$ cat src/rtl/mem_arb_pkg.sv
// Shared types and defaults for the unified memory arbiter.
// Imported by the arbiter top and its grant sub-block.
package mem_arb_pkg;

  localparam int ADDR_W_DEF  = 32;
  localparam int DATA_W_DEF  = 32;
  localparam int STARVE_DEF  = 4;
  localparam int TIMEOUT_DEF = 64;

  typedef enum logic [1:0] {
    IDLE,
    ISSUE,
    WAIT,
    RESP
  } state_e;

  typedef enum logic {
    OWN_I,
    OWN_D
  } owner_e;

endpackage

$ cat src/rtl/mem_arb_prio.sv
// Grant decision between fetch and data ports.
// Data wins unless fetch has waited STARVE_LIMIT grants.
module mem_arb_prio
  import mem_arb_pkg::*;
#(
  parameter int STARVE_LIMIT = STARVE_DEF
) (
  input  logic   clk,
  input  logic   reset,
  input  logic   idle_i,
  input  logic   imem_req_i,
  input  logic   dmem_req_i,
  output logic   gnt_o,
  output owner_e owner_o
);

  localparam int CW = $clog2(STARVE_LIMIT + 2);
  localparam logic [CW-1:0] LIMIT = CW'(STARVE_LIMIT);

  logic [CW-1:0] starve_q;
  logic [CW-1:0] starve_d;
  logic          at_limit;

  assign at_limit = (starve_q == LIMIT);

  // combinational grant: only meaningful while the FSM is idle
  always_comb begin
    gnt_o   = idle_i & (imem_req_i | dmem_req_i);
    owner_o = OWN_I;
    if (dmem_req_i && !(imem_req_i && at_limit))
      owner_o = OWN_D;
  end

  // starvation counter next state, saturating at the limit
  always_comb begin
    starve_d = starve_q;
    if (idle_i) begin
      if (!imem_req_i || (gnt_o && owner_o == OWN_I))
        starve_d = '0;
      else if (gnt_o && !at_limit)
        starve_d = starve_q + 1'b1;
    end
  end

  // starvation counter register
  always_ff @(posedge clk) begin
    if (!reset) starve_q <= '0;
    else        starve_q <= starve_d;
  end

endmodule

$ cat src/rtl/unified_mem_arbiter.sv
// Single-ported memory shared by fetch and data ports.
// One transaction at a time, registered outputs, watchdog.
module unified_mem_arbiter
  import mem_arb_pkg::*;
#(
  parameter int ADDR_W       = ADDR_W_DEF,
  parameter int DATA_W       = DATA_W_DEF,
  parameter int STARVE_LIMIT = STARVE_DEF,
  parameter int TIMEOUT      = TIMEOUT_DEF
) (
  input  logic              clk,
  input  logic              reset,
  input  logic              imem_req,
  input  logic [ADDR_W-1:0] imem_addr,
  output logic [DATA_W-1:0] imem_data,
  output logic              imem_ready,
  input  logic              dmem_req,
  input  logic              dmem_we,
  input  logic [ADDR_W-1:0] dmem_addr,
  input  logic [DATA_W-1:0] dmem_wdata,
  output logic [DATA_W-1:0] dmem_rdata,
  output logic              dmem_ready,
  output logic              mem_req,
  output logic              mem_we,
  output logic [ADDR_W-1:0] mem_addr,
  output logic [DATA_W-1:0] mem_wdata,
  input  logic [DATA_W-1:0] mem_rdata,
  input  logic              mem_ready,
  output logic              busy,
  output logic              err
);

  localparam int TW = (TIMEOUT > 1) ? $clog2(TIMEOUT) : 1;
  localparam logic [TW-1:0] TLAST =
    TW'((TIMEOUT > 0) ? TIMEOUT - 1 : 0);

  state_e            state_q, state_d;
  owner_e            owner_q, owner_d;
  logic [ADDR_W-1:0] addr_q, addr_d;
  logic [DATA_W-1:0] wdata_q, wdata_d;
  logic [DATA_W-1:0] idata_q, idata_d;
  logic [DATA_W-1:0] ddata_q, ddata_d;
  logic [TW-1:0]     tcnt_q, tcnt_d;
  logic              we_q, we_d;
  logic              mreq_q, mreq_d;
  logic              irdy_q, irdy_d;
  logic              drdy_q, drdy_d;
  logic              err_q, err_d;
  logic              gnt;
  owner_e            gnt_own;
  logic              tmo;

  mem_arb_prio #(
    .STARVE_LIMIT(STARVE_LIMIT)
  ) u_prio (
    .clk        (clk),
    .reset      (reset),
    .idle_i     (state_q == IDLE),
    .imem_req_i (imem_req),
    .dmem_req_i (dmem_req),
    .gnt_o      (gnt),
    .owner_o    (gnt_own)
  );

  assign tmo = (TIMEOUT != 0) && (tcnt_q == TLAST);

  // next state, latches and watchdog
  always_comb begin
    state_d = state_q;
    owner_d = owner_q;
    addr_d  = addr_q;
    wdata_d = wdata_q;
    we_d    = we_q;
    idata_d = idata_q;
    ddata_d = ddata_q;
    tcnt_d  = tcnt_q;
    err_d   = err_q;
    mreq_d  = 1'b0;
    irdy_d  = 1'b0;
    drdy_d  = 1'b0;
    unique case (state_q)
      IDLE: begin
        if (gnt) begin
          state_d = ISSUE;
          owner_d = gnt_own;
          mreq_d  = 1'b1;
          tcnt_d  = '0;
          if (gnt_own == OWN_D) begin
            addr_d  = dmem_addr;
            we_d    = dmem_we;
            wdata_d = dmem_wdata;
          end else begin
            addr_d  = imem_addr;
            we_d    = 1'b0;
            wdata_d = '0;
          end
        end
      end
      ISSUE: state_d = WAIT;
      WAIT: begin
        if (mem_ready || tmo) begin
          state_d = RESP;
          irdy_d  = (owner_q == OWN_I);
          drdy_d  = (owner_q == OWN_D);
          if (!mem_ready) begin
            err_d = 1'b1;
            if (owner_q == OWN_I) idata_d = '0;
            else                  ddata_d = '0;
          end else if (owner_q == OWN_I) begin
            idata_d = mem_rdata;
          end else if (!we_q) begin
            ddata_d = mem_rdata;
          end
        end else begin
          tcnt_d = tcnt_q + 1'b1;
        end
      end
      RESP:    state_d = IDLE;
      default: state_d = IDLE;
    endcase
  end

  // state and output registers
  always_ff @(posedge clk) begin
    if (!reset) begin
      state_q <= IDLE;
      owner_q <= OWN_I;
      addr_q  <= '0;
      wdata_q <= '0;
      we_q    <= 1'b0;
      idata_q <= '0;
      ddata_q <= '0;
      tcnt_q  <= '0;
      err_q   <= 1'b0;
      mreq_q  <= 1'b0;
      irdy_q  <= 1'b0;
      drdy_q  <= 1'b0;
    end else begin
      state_q <= state_d;
      owner_q <= owner_d;
      addr_q  <= addr_d;
      wdata_q <= wdata_d;
      we_q    <= we_d;
      idata_q <= idata_d;
      ddata_q <= ddata_d;
      tcnt_q  <= tcnt_d;
      err_q   <= err_d;
      mreq_q  <= mreq_d;
      irdy_q  <= irdy_d;
      drdy_q  <= drdy_d;
    end
  end

  assign mem_req    = mreq_q;
  assign mem_we     = we_q;
  assign mem_addr   = addr_q;
  assign mem_wdata  = wdata_q;
  assign imem_data  = idata_q;
  assign imem_ready = irdy_q;
  assign dmem_rdata = ddata_q;
  assign dmem_ready = drdy_q;
  assign busy       = (state_q != IDLE);
  assign err        = err_q;

endmodule
$ cat config.mk
export PLATFORM = ihp-sg13g2
export DESIGN_NAME = unified_mem_arbiter
export DESIGN_NICKNAME = d
export VERILOG_FILES = /design/src/rtl/mem_arb_pkg.sv /design/src/rtl/mem_arb_prio.sv /design/src/rtl/unified_mem_arbiter.sv
export SDC_FILE = /design/constraint.sdc
export NUM_CORES = 1
export LEC_CHECK = 0
export ABC_AREA = 1
export BUFFER_PORTS_ARGS = -buffer_cell sg13g2_buf_2
export CAP_MARGIN = 30
export CORE_MARGIN = 20
export CORE_UTILIZATION = 33
export DETAILED_ROUTE_END_ITERATION = 7
export GPL_TIMING_DRIVEN = 0
export SYNTH_ARGS = -nofsm -noshare
export SYNTH_HDL_FRONTEND = slang
export SYNTH_SLANG_ARGS = --single-unit
$ cat constraint.sdc
create_clock -name clk -period 3.6 [get_ports clk]
set_input_delay 0.72 -clock clk [delete_from_list [all_inputs] [get_ports clk]]
set_output_delay 0.72 -clock clk [all_outputs]
set_load 0.02 [all_outputs]
# --- Word-level counts from Yosys, hierarchy flattened ---
# Cells that the tools add are included.
word_totals:
  out_inout_bits: 134
  elab_cells: 71
  regBits: 145
  in_bits: 134
op_classes:
  muxes: 20
  n_addsub: 2
  n_reduce_logical: 22
  n_eq_ne: 9
  bitwise: 5
ops:
  columns: ["op", "count"]
  rows:
  - ["2-to-1 mux 32 bit", 9]
  - ["2-to-1 mux 6 bit", 2]
  - ["one-hot mux 6 bit (2 select lines)", 1]
  - ["AND reduction 3 bit", 4]
  - ["inequality test 2 bit (second input constant)", 4]
  - ["one-hot mux 2 bit (4 select lines)", 1]
  - ["AND reduction 2 bit", 4]
  - ["adder 6 x 1 -> 6 bit (second input constant)", 1]
  - ["== test 6 bit (second input constant)", 1]
  - ["2-to-1 mux 3 bit", 2]
  - ["nonzero test 2 bit", 3]
  - ["== test 2 bit (second input constant)", 2]
  - ["logical AND 1 bit", 4]
  - ["2-to-1 mux 2 bit", 2]
  - ["AND reduction 4 bit", 1]
  - ["adder 3 x 1 -> 3 bit (second input constant)", 1]
  - ["== test 3 bit (second input constant)", 1]
  - ["logical NOT 1 bit", 3]
  - ["2-to-1 mux 1 bit", 3]
  - ["NOT 1 bit", 3]
  - ["== test 2 x 1 -> 1 bit (second input constant)", 1]
  - ["logical NOT 2 bit", 1]
  - ["logical OR 1 bit", 2]
  - ["AND 1 bit", 1]
  - ["OR 1 bit", 1]

# --- Depth between registers and ports, before layout ---
# Gate-level depths: netlist (run 1).
depth:
  ltp_word: 10
  mapped_depth: 11
  depth_no_buf: 8

# --- Modules after synthesis ---
# Synthesis (run 1) repeated with hierarchy kept, for this count alone.
unflattened:
  hier_cells: 822
  hier_area_um2: 12778.8
modules_own_cells:
  columns: ["mod", "cells_per_inst", "area_per_inst_um2", "instances", "seq_area_each_um2"]
  rows:
  - ["unified_mem_arbiter", 799, 12432.3, 1, 6956.4]
  - ["mem_arb_prio", 23, 346.6, 1, 147.0]

# --- Least setup slack after synthesis (run 1) ---
# OpenSTA, ideal clock, no wires.
synth_path:
  path_type: "input port to flip-flop"
  startpoint: "input mem_ready"
  endpoint: "register idata_q[10] (netlist: imem_data[10])"
  setup_slack_ps: 2055
  required_time_ps: 3483
  path_stages: 9
  n_path_buf: 3
  arrival_ps: 1427
  setup_time_ps: 117
  cell_sequence: "buf_1 > inv_1 > nand2_2 > buf_8 > nand2_2 > nor2_2 > buf_8 > nand2_2 > nor2b_1"
synth_between:
  elab_chain_len: 2
  word_cells_on_any_way: 3
  cone_classes: "1 x mux; 2 x reduce/logical"
synth_lines:
  columns: ["element", "line", "rtl"]
  rows:
  - ["from (decl)", "unified_mem_arbiter.sv:28", "input logic mem_ready,"]
  - ["logical OR 1 bit", "unified_mem_arbiter.sv:101", "if (mem_ready || tmo) begin"]
  - ["AND reduction 3 bit (no line)", null, null]
  - ["to (signal assigned)", "unified_mem_arbiter.sv:144", "idata_q <= idata_d;"]
  - ["to (decl)", "unified_mem_arbiter.sv:41", "logic [DATA_W-1:0] idata_q, idata_d;"]
# Several ways; a longest one is shown, not always the timed one.
# A chain may end at the register's enable or synchronous reset.

==> impl_metrics.yaml, run 1 <==
yosys:
  synth_area_um2: 12500
  ys_warn_count: 1
  synth_ff_type: "dfrbpq_1"
  syn_avg_cell_area_um2: 15.4
  syn_inst: 814
  seq_area_frac_synth_pct: 56.7
  netlist-cell-type-count: 25
  synth-seq-cells: 145
clock_network:
  clk_latency_ns: 0.37
  htreeDepth: 5
  cts_buffers: 49
  cts_buffer_depth: 3
  cts_setup_buffers: 0
  cts_resized: 0
  cts_tree: "built"
  path_clk_slew_ns: 0.03
  cts.sinks: 145
  cts_hold_buf: 0
  root_buffer: "buf_8"
layout:
  multi_input_area_um2: 4530
  drive_gt1_share_pct: 25.5
  fillers: 2279
  syn2layout_area_growth_pct: 43.4
  final_nets: 1463
  final_util_pct: 48.9
  mostFrequentLayoutCells: "buf_2 (272), nand2_1 (182), nor2_1 (162)"
  regArea_um2: 7100
  layout_commonest_cell: "buf_2"
  antenna_cells: 0
timing:
  setup_viol: 0
  fmax_ghz: 0.589
  worstMarginPinSlew_ns: 0.308
  final.min_clock_period_ns: 1.70
  finalCritPeriodShare_pct: 47.2
  finalHoldViolCount: 0
  maxSlewHeadroom_pct: 87.7
  drv_fanout: 1
  clock_skew_ns: 0.00718
  drv_slew: 0
  tns_ns: 0
  rsz0062_at_grt: "no"
die:
  taps: 0
  die_w_um: 235
  die_area_um2: 55100
  core_um2: 36700
  ios: 268
  row_count: 50
  initial_core_util_pct: 34.1
  die-height_um: 235
global_route:
  antenna_found_initial: 0
  grt_first_pass_wirelength_um: 50500
  grt_pass1_vias: 7065
  grt_usage_pct: 8.28
  grt_max_degree: 17
  overflow: 0
run_status:
  status: "finished, violations left"
  violations: "fanout limit"
critical_path:
  reg2reg_from: "tcnt_q[0]"
  required_ns: 3.83
  path_buf_inv: 6
  cp_cell_sequence: "buf_1 > inv_1 > buf_1 > buf_1 > nor2_2 > buf_2 > buf_1 > o21ai_1 > o21ai_1"
  crit_path_max_incr_delay_ns: 0.18
  reg2reg_slack_ns: 2.03
  cp-start-kind: "input pin"
  crit_fanout: 8
  cp_common_cell: "buf_1"
  reg2reg_depth: 11
  cp_slowest_cell: "buf_1"
  cp_top_family: "buffers and inverters"
  rr_endpoint: "imem_data[11]"
  critical_path_class: "in2reg"
  crit_arrival_ns: 1.93
  crit_path_end_kind: "flip-flop"
placed_design:
  port-buffer-count: 265
  gp_congestion: 0.646
  dp_hpwl_um: 28700
hold_path:
  hp-class: "reg2reg"
  whs_endpoint: "mem_wdata[23]"
  hp-start: "mem_wdata[23]"
  hold_depth: 2
routing:
  routedWlPerCell_um: 25.9
  vias_per_cell: 4.97
  dr.pass1.iters: 4
  totalWireLength_um: 34700
  ant_nets: 0
  drt-initial-drc-count: 302
  drc: 0
  via_count: 6668
run:
  maxCapViolCount: 0
power:
  vdd_drop_max_v: 0.00557
  leakagePower_uw: 1.26
  p_total_uw: 4750
  power_density_nw_per_um2: 264
## per-stage QoR
step / std cells / setup slack, ns / hold slack (ns) / area, µm²
after detailed placement: 1278 / 1.50 / 0.282 / 16400
final: 1342 / 1.90 / 0.286 / 18000
after CTS: 1342 / 1.89 / 0.290 / 18000
after floorplan: 958 / 2.06 / 0.269 / 13600
after global routing: 1342 / 1.74 / 0.297 / 18000
after global placement: 1223 / 1.73 / 0.277 / 16000
## per-layer routing
layer	vias up	routed length (µm)	GRT usage, %
Metal5	-	16	0
Metal4	2	782	0.0557
Metal3	97	17400	14.7
Metal2	2928	16500	18.7
Metal1	3641	-	-
## power breakdown
part	switching [µW]	total, µW	internal [µW]
clock	593	1920	1330
sequential	37.7	2360	2320
combinational	292	465	173
total	923	4750	3820
## flip-flops by register name, indices dropped and copies added, names as in the netlist
signal / flops
err: 1
mem_we: 1
mem_wdata: 32
tcnt_q: 6
imem_data: 32
dmem_ready: 1
mem_addr: 32
owner_q: 1
u_prio.starve_q: 3
state_q: 2
mem_req: 1
dmem_rdata: 32
imem_ready: 1
## logic make-up after synthesis
kind of cell           synth area share, %
AND/OR/NAND/NOR                       28.0
flip-flops                            56.7
buffers and inverters                 7.04
AO/OA/AOI/OAI                         7.94
XOR/XNOR                             0.232
other                               0.0579
## worst max-delay path by stage
stage / startpoint / endpoint / slack, ns / cells after the start
3_5_place_dp: reset / mem_addr[8] / 1.50 / 9
3_3_place_gp: reset / mem_addr[12] / 1.73 / 7
4_1_cts: reset / mem_addr[8] / 1.89 / 9
6_report: reset / mem_addr[8] / 1.90 / 9
2_1_floorplan: mem_ready / imem_data[10] / 2.06 / 9
5_1_grt: reset / mem_wdata[28] / 1.74 / 9
## worst min-delay path, delay by kind of cell, from the launching register on
family,cells,cell delay [ns]
AO/OA/AOI/OAI,1,0.04
AND/OR/NAND/NOR,1,0.04
flip-flops,1,0.17
## synthesized netlist by cell type (3+ instances only)
library cell | n | area, µm²
buf_8 | 7 | 165
a21oi_1 | 9 | 81.6
nand2_1 | 182 | 1320
buf_2 | 7 | 63.5
nor3_1 | 5 | 45.4
nor2b_1 | 8 | 72.6
inv_1 | 52 | 283
nand3_1 | 11 | 99.8
o21ai_1 | 99 | 898
nand4_1 | 59 | 642
dfrbpq_1 | 145 | 7100
nor2_1 | 162 | 1180
buf_1 | 48 | 348
nor2_2 | 3 | 32.7
nand2_2 | 7 | 76.2
## final cells by class
class | count | share of cell area [%]
clock inverters | 15 | 0.455
flip-flops and latches | 145 | 39.5
tie cells | 145 | 5.86
plain buffers | 63 | 3.29
inverters | 53 | 1.62
clock buffers | 49 | 8.37
multi-input cells | 552 | 25.2
repair buffers | 320 | 15.6
(Power assumes the default switching activity.)
==> run 2, diff against run 1 <==
clock period = 1.5 ns   (was 3.6 ns; I/O delays follow)
==> run 2 against run 1 <==
Against the previous run:
- clock skew up 0.0012 ns
- global-route usage about the same
- sequential share of layout area down 0.34 points
- utilization up 0.43 points
- non-clock buffer count up 9
- the run still ends with fanout limit unresolved
- routed wire length up 0.41%
- largest power group unchanged
- cell count up 0.67%
- via count up 0.75%
- first-iteration DRC count down 6.6%
- highest routed layer is now Metal4
- critical endpoint is now imem_data[8]
- cell area up 0.89%
==> impl_metrics.yaml, run 2 (synthesized netlist as in run 1, its figures left out) <==
run_status:
  status: "finished, violations left"
  violations: "fanout limit"
critical_path:
  crit_path_end_kind: "flip-flop"
  crit_fanout: 8
  critical_path_class: "reg2reg"
  reg2reg_depth: 12
  cp-start-kind: "flip-flop"
  crit_arrival_ns: 1.63
  required_ns: 1.75
hold_path:
  hp-class: "in2reg"
  hold_depth: 3
power:
  vdd_drop_max_v: 0.0135
  switching_share_pct: 19.5
  netSwitchingPower_uw: 2230
  power_frac_seq_pct: 49.6
  clockPowerShare_pct: 40.4
  leakagePower_uw: 1.25
  pwr-share-comb_pct: 10.0
  power_density_nw_per_um2: 630
  p_int_uw: 9200
layout:
  syn2layout_area_growth_pct: 44.7
  drive_gt1_share_pct: 27.1
  final_nets: 1472
  mostFrequentLayoutCells: "buf_2 (286), nand2_1 (182), nor2_1 (161)"
  fillers: 2275
  antenna_cells: 0
  layout_commonest_cell: "buf_2"
die:
  row_count: 50
  taps: 0
  core_um2: 36700
  ios: 268
  die-height_um: 235
  initial_core_util_pct: 34.1
  die_area_um2: 55100
  die_w_um: 235
placed_design:
  dp_hpwl_um: 28700
  port-buffer-count: 265
  gp_congestion: 0.646
  dp_slack_ns: -0.175
clock_network:
  path_clk_slew_ns: 0.03
  cts_buffer_depth: 3
  cts.sinks: 145
  htreeDepth: 5
  clk_latency_ns: 0.37
  cts_buffers: 49
  root_buffer: "buf_8"
  cts_tree: "built"
global_route:
  grt_pass1_vias: 7065
  overflow: 0
  grt_usage_pct: 8.28
  grt_first_pass_wirelength_um: 50500
  antenna_found_initial: 0
  grt_max_degree: 17
routing:
  vias_per_cell: 4.97
  drc: 0
  via_count: 6718
  routedWlPerCell_um: 25.8
  totalWireLength_um: 34900
  dr.pass1.iters: 4
  drt-initial-drc-count: 282
  ant_nets: 0
timing:
  worstMarginPinSlew_ns: 0.321
  finalHoldViolCount: 0
  finalWorstSetupSlack_ns: 0.119
  final.min_clock_period_ns: 1.38
  fmax_ghz: 0.724
  clock_skew_ns: 0.00837
  maxSlewHeadroom_pct: 87.2
  finalCritPeriodShare_pct: 92.1
  setup_viol: 0
  drv_slew: 0
  drv_fanout: 1
  tns_ns: 0
run:
  maxCapViolCount: 0
run 2: path summary, 6_finish.rpt:
check / from / end / slack [ns]
hold / removal: dmem_wdata[31] / mem_wdata[31] / 0.10
hold reg to reg: mem_wdata[23] / mem_wdata[23] / 0.29
setup / recovery: tcnt_q[1] / imem_data[8] / 0.12
setup reg to reg: tcnt_q[1] / imem_data[8] / 0.12
run 2: what timing repair did:
item	in CTS	in global routing
setup endpoints to repair	55	102
hold buffers	0	0
setup buffers	2	7
gates resized for setup	6	22
hold endpoints to repair	0	0
pin swaps	1	3
run 2: layout make-up:
class,count,area (µm²),share of cell area [%]
Multi-Input combinational cell,552,4550,25.1
Sequential cell,145,7110,39.2
Timing Repair Buffer,329,2940,16.2
Buffer,63,601,3.31
Clock buffer,49,1500,8.30
Clock inverter,15,81.6,0.451
Inverter,53,292,1.61
Tie cell,145,1050,5.81
run 2: power by group through the flow:
stage / combinational [µW] / sequential, µW / clock, µW
6_report: 1140 / 5660 / 4620
3_3_place_gp: 1050 / 5700 / 0
2_1_floorplan: 468 / 5820 / 0
3_5_place_dp: 1120 / 5710 / 0
4_1_cts: 1130 / 5660 / 4670
5_1_grt: 1260 / 5680 / 4880
run 2: metrics by stage:
step / total power, µW / utilization (%) / hold WS, ns / cells / area [µm²]
after detailed placement: 6820 / 44.6 / 0.282 / 1278 / 16400
final: 11400 / 49.3 / 0.103 / 1351 / 18100
after global placement: 6750 / 43.5 / 0.277 / 1223 / 16000
after floorplan: 6280 / - / 0.269 / 958 / 13600
after CTS: 11500 / 49.0 / 0.0798 / 1344 / 18000
after global routing: 11800 / 49.3 / 0.0749 / 1351 / 18100
run 2: layer usage:
metal | global-route usage [%] | routed length [µm]
Metal5 | 0 | 0
Metal2 | 18.8 | 16700
Metal3 | 14.7 | 17400
Metal4 | 0.0557 | 724
run 2: worst max-delay path, stage by stage, from the launching register on:
cell and delay, ns:
dfrbpq_1 0.21, nand2_2 0.08, nor3_2 0.12, nand3_1 0.13, nand2_2 0.06, buf_8 0.08, nand2_2 0.08, nor2_2 0.08
buf_8 0.09, buf_8 0.07, buf_2 0.13, nor2_1 0.05, nor2_1 0.07
==> run 3, diff against run 2 <==
SYNTH_HIERARCHICAL = 1   (was default)
==> run 3 against run 2 <==
Against the previous run:
- the run still ends with fanout limit unresolved
- critical path depth unchanged
- clock skew up 0.011 ns
- hold slack worse by 0.011 ns
- setup slack worse by 0.0052 ns
- synthesized cell count up 0.98%
- maximum frequency down 0.38%
- non-clock buffer count up 15
- routed wire length up 1.2%
- critical path type unchanged
- largest cell class unchanged
==> impl_metrics.yaml, run 3 <==
yosys:
  netlist-cell-type-count: 25
  yosysMostFrequentCell: "nand2_1"
  syn_inst: 822
  synth.top_cell.area_share_pct: 55.6
  synth_area_um2: 12800
  yosysTopAreaCell: "dfrbpq_1"
  ys_warn_count: 4
  synth_ff_type: "dfrbpq_1"
  seq_area_frac_synth_pct: 55.6
  synth_area_leaders: "dfrbpq_1 (56%), nand2_1 (9.9%), nor2_1 (5.8%)"
  yosys-top-cells-count: "nand2_1 (174), dfrbpq_1 (145), nor2_1 (103)"
  synth-seq-cells: 145
  syn_avg_cell_area_um2: 15.5
critical_path:
  cp_top_family: "simple AND/OR/NAND/NOR gates"
  cp_common_cell: "buf_1"
  crit_path_end_kind: "flip-flop"
  cp_cell_sequence: "nand2_2 > nor3_2 > nand3_1 > buf_2 > buf_2 > buf_1 > buf_1 > nand3_1 > nand2_2 > buf_1 > nand2_1 > a21oi_1"
  cp_slowest_cell: "dfrbpq_2"
  cp-start-kind: "flip-flop"
  crit_fanout: 8
  path_buf_inv: 5
  critical_path_class: "reg2reg"
  crit_path_max_incr_delay_ns: 0.20
  required_ns: 1.74
  crit_arrival_ns: 1.63
routing:
  drt-initial-drc-count: 269
  wl_metal2_um: 17500
  dr_wl_metal4_um: 841
  routedWlPerCell_um: 25.6
  totalWireLength_um: 35300
  drc: 0
  via_count: 6848
  ant_nets: 0
  dr.pass1.iters: 5
  vias_per_cell: 4.97
  metal3_length_um: 17000
power:
  p_int_uw: 10200
  switching_share_pct: 22.8
  netSwitchingPower_uw: 3010
  pwr-share-comb_pct: 18.1
  power_frac_seq_pct: 47.1
  leakagePower_uw: 1.31
  power_density_nw_per_um2: 713
  clockPowerShare_pct: 34.8
  vdd_drop_max_v: 0.0179
die:
  taps: 0
  die_area_um2: 56100
  die_w_um: 237
  ios: 268
  die-height_um: 237
  initial_core_util_pct: 33.8
  row_count: 51
  core_um2: 37800
timing:
  fmax_ghz: 0.721
  drv_slew: 0
  rsz0062_at_grt: "yes"
  clock_skew_ns: 0.0191
  drv_fanout: 1
  setup_viol: 0
  finalWorstSetupSlack_ns: 0.114
  finalCritPeriodShare_pct: 92.4
  worstMarginPinSlew_ns: 0.220
  final.min_clock_period_ns: 1.39
  maxSlewHeadroom_pct: 91.2
  finalHoldViolCount: 0
placed_design:
  dp_hpwl_um: 28400
  dp_slack_ns: -0.374
  gp_congestion: 0.606
  placed_area_um2: 16600
  port-buffer-count: 266
clock_network:
  cts_hold_buf: 0
  htreeDepth: 5
  cts_buffers: 49
  clk_latency_ns: 0.38
  path_clk_slew_ns: 0.03
  cts_tree: "built"
  cts.sinks: 145
  cts_buffer_depth: 3
  root_buffer: "buf_8"
layout:
  final_area_um2: 18600
  fillers: 2308
  antenna_cells: 0
  syn2layout_area_growth_pct: 45.3
  drive_gt1_share_pct: 27.6
  mostFrequentLayoutCells: "buf_2 (288), nand2_1 (172), tiehi (145)"
  layout_commonest_cell: "buf_2"
  final_nets: 1499
  final_util_pct: 49.1
hold_path:
  hp-class: "in2reg"
global_route:
  grt_max_degree: 17
  antenna_found_initial: 0
  overflow: 0
  grt_first_pass_wirelength_um: 51600
  grt_usage_pct: 8.21
  grt_pass1_vias: 7297
run_status:
  status: "finished, violations left"
  violations: "fanout limit"
run:
  maxCapViolCount: 0
run 3: changes by cell type after synthesis, sizes merged, moves of 2 or more:
cell / delta
nor2: -59
nor2b: +49
a21o: +32
nand2b: +32
o21ai: -30
nand4: -11
inv: +9
nand2: -7
buf: -5
nand3: -2
run 3: cell type report:
cell class / count / area [µm²] / area share [%]
Tie cell: 145 / 1050 / 5.67
Inverter: 62 / 339 / 1.83
Multi-Input combinational cell: 555 / 4800 / 25.9
Buffer: 57 / 544 / 2.93
Clock inverter: 15 / 81.6 / 0.440
Sequential cell: 145 / 7110 / 38.3
Clock buffer: 49 / 1500 / 8.10
Timing Repair Buffer: 350 / 3130 / 16.9
run 3: cells by family (layout without fill, tap and decap cells):
kind of cell              Yosys count  after routing  share of synthesized area [%]
buffers and inverters             120            533                           6.86
other                               2            145                          0.114
and+or+nand+nor                   442            442                           28.4
AOI/OAI and AO/OA                 111            111                           8.79
DFF                               145            145                           55.6
xor gates and xnor gates            2              2                          0.227
run 3: final timing paths:
check / start / endpoint / slack [ns] / cells after the start
setup / recovery: tcnt_q[0] / tcnt_q[2] / 0.11 / 12
hold / removal: dmem_wdata[15] / mem_wdata[15] / 0.09 / 3
setup reg to reg: tcnt_q[0] / tcnt_q[2] / 0.11 / 12
hold reg to reg: mem_wdata[28] / mem_wdata[28] / 0.29 / 2
run 3: timing repair:
action                                  CTS  global route
cloned                                    0             0
endpoints found under the hold margin     0             0
gates resized for setup                  14            31
pin swaps                                 5             7
setup buffers                            11            23
endpoints found under the setup margin  113           105
run 3: per-layer routing:
metal	GRT usage [%]	part of all wire (%)
Metal3	14.6	48
Metal2	18.5	50
Metal5	0	0
Metal4	0.149	2.4
run 3: stage by stage:
step	total power (µW)	hold slack, ns	instances	setup TNS, ns
after floorplan	7520	0.257	965	0
after global placement	8390	0.275	1231	-7.66
after detailed placement	8530	0.280	1283	-21.25
after CTS	13200	0.0809	1357	0
after global routing	13800	0.0369	1378	-0.134
final	13200	0.0922	1378	0
run 3: worst reg2reg max path: stages, from the launching register on:
cell      delay (ns)
dfrbpq_2        0.20
nand2_2         0.06
nor3_2          0.11
nand3_1         0.15
buf_2           0.12
buf_2           0.07
buf_1           0.06
buf_1           0.06
nand3_1         0.08
nand2_2         0.16
buf_1           0.10
nand2_1         0.04
a21oi_1         0.06
run 3: power by group through the flow:
stage / Combinational [µW] / Clock (µW) / Sequential (µW)
after floorplan: 1010 / 0 / 6510
after global routing: 2630 / 4890 / 6280
after CTS: 2300 / 4690 / 6240
after detailed placement: 2260 / 0 / 6270
after global placement: 2140 / 0 / 6250
final: 2390 / 4610 / 6230
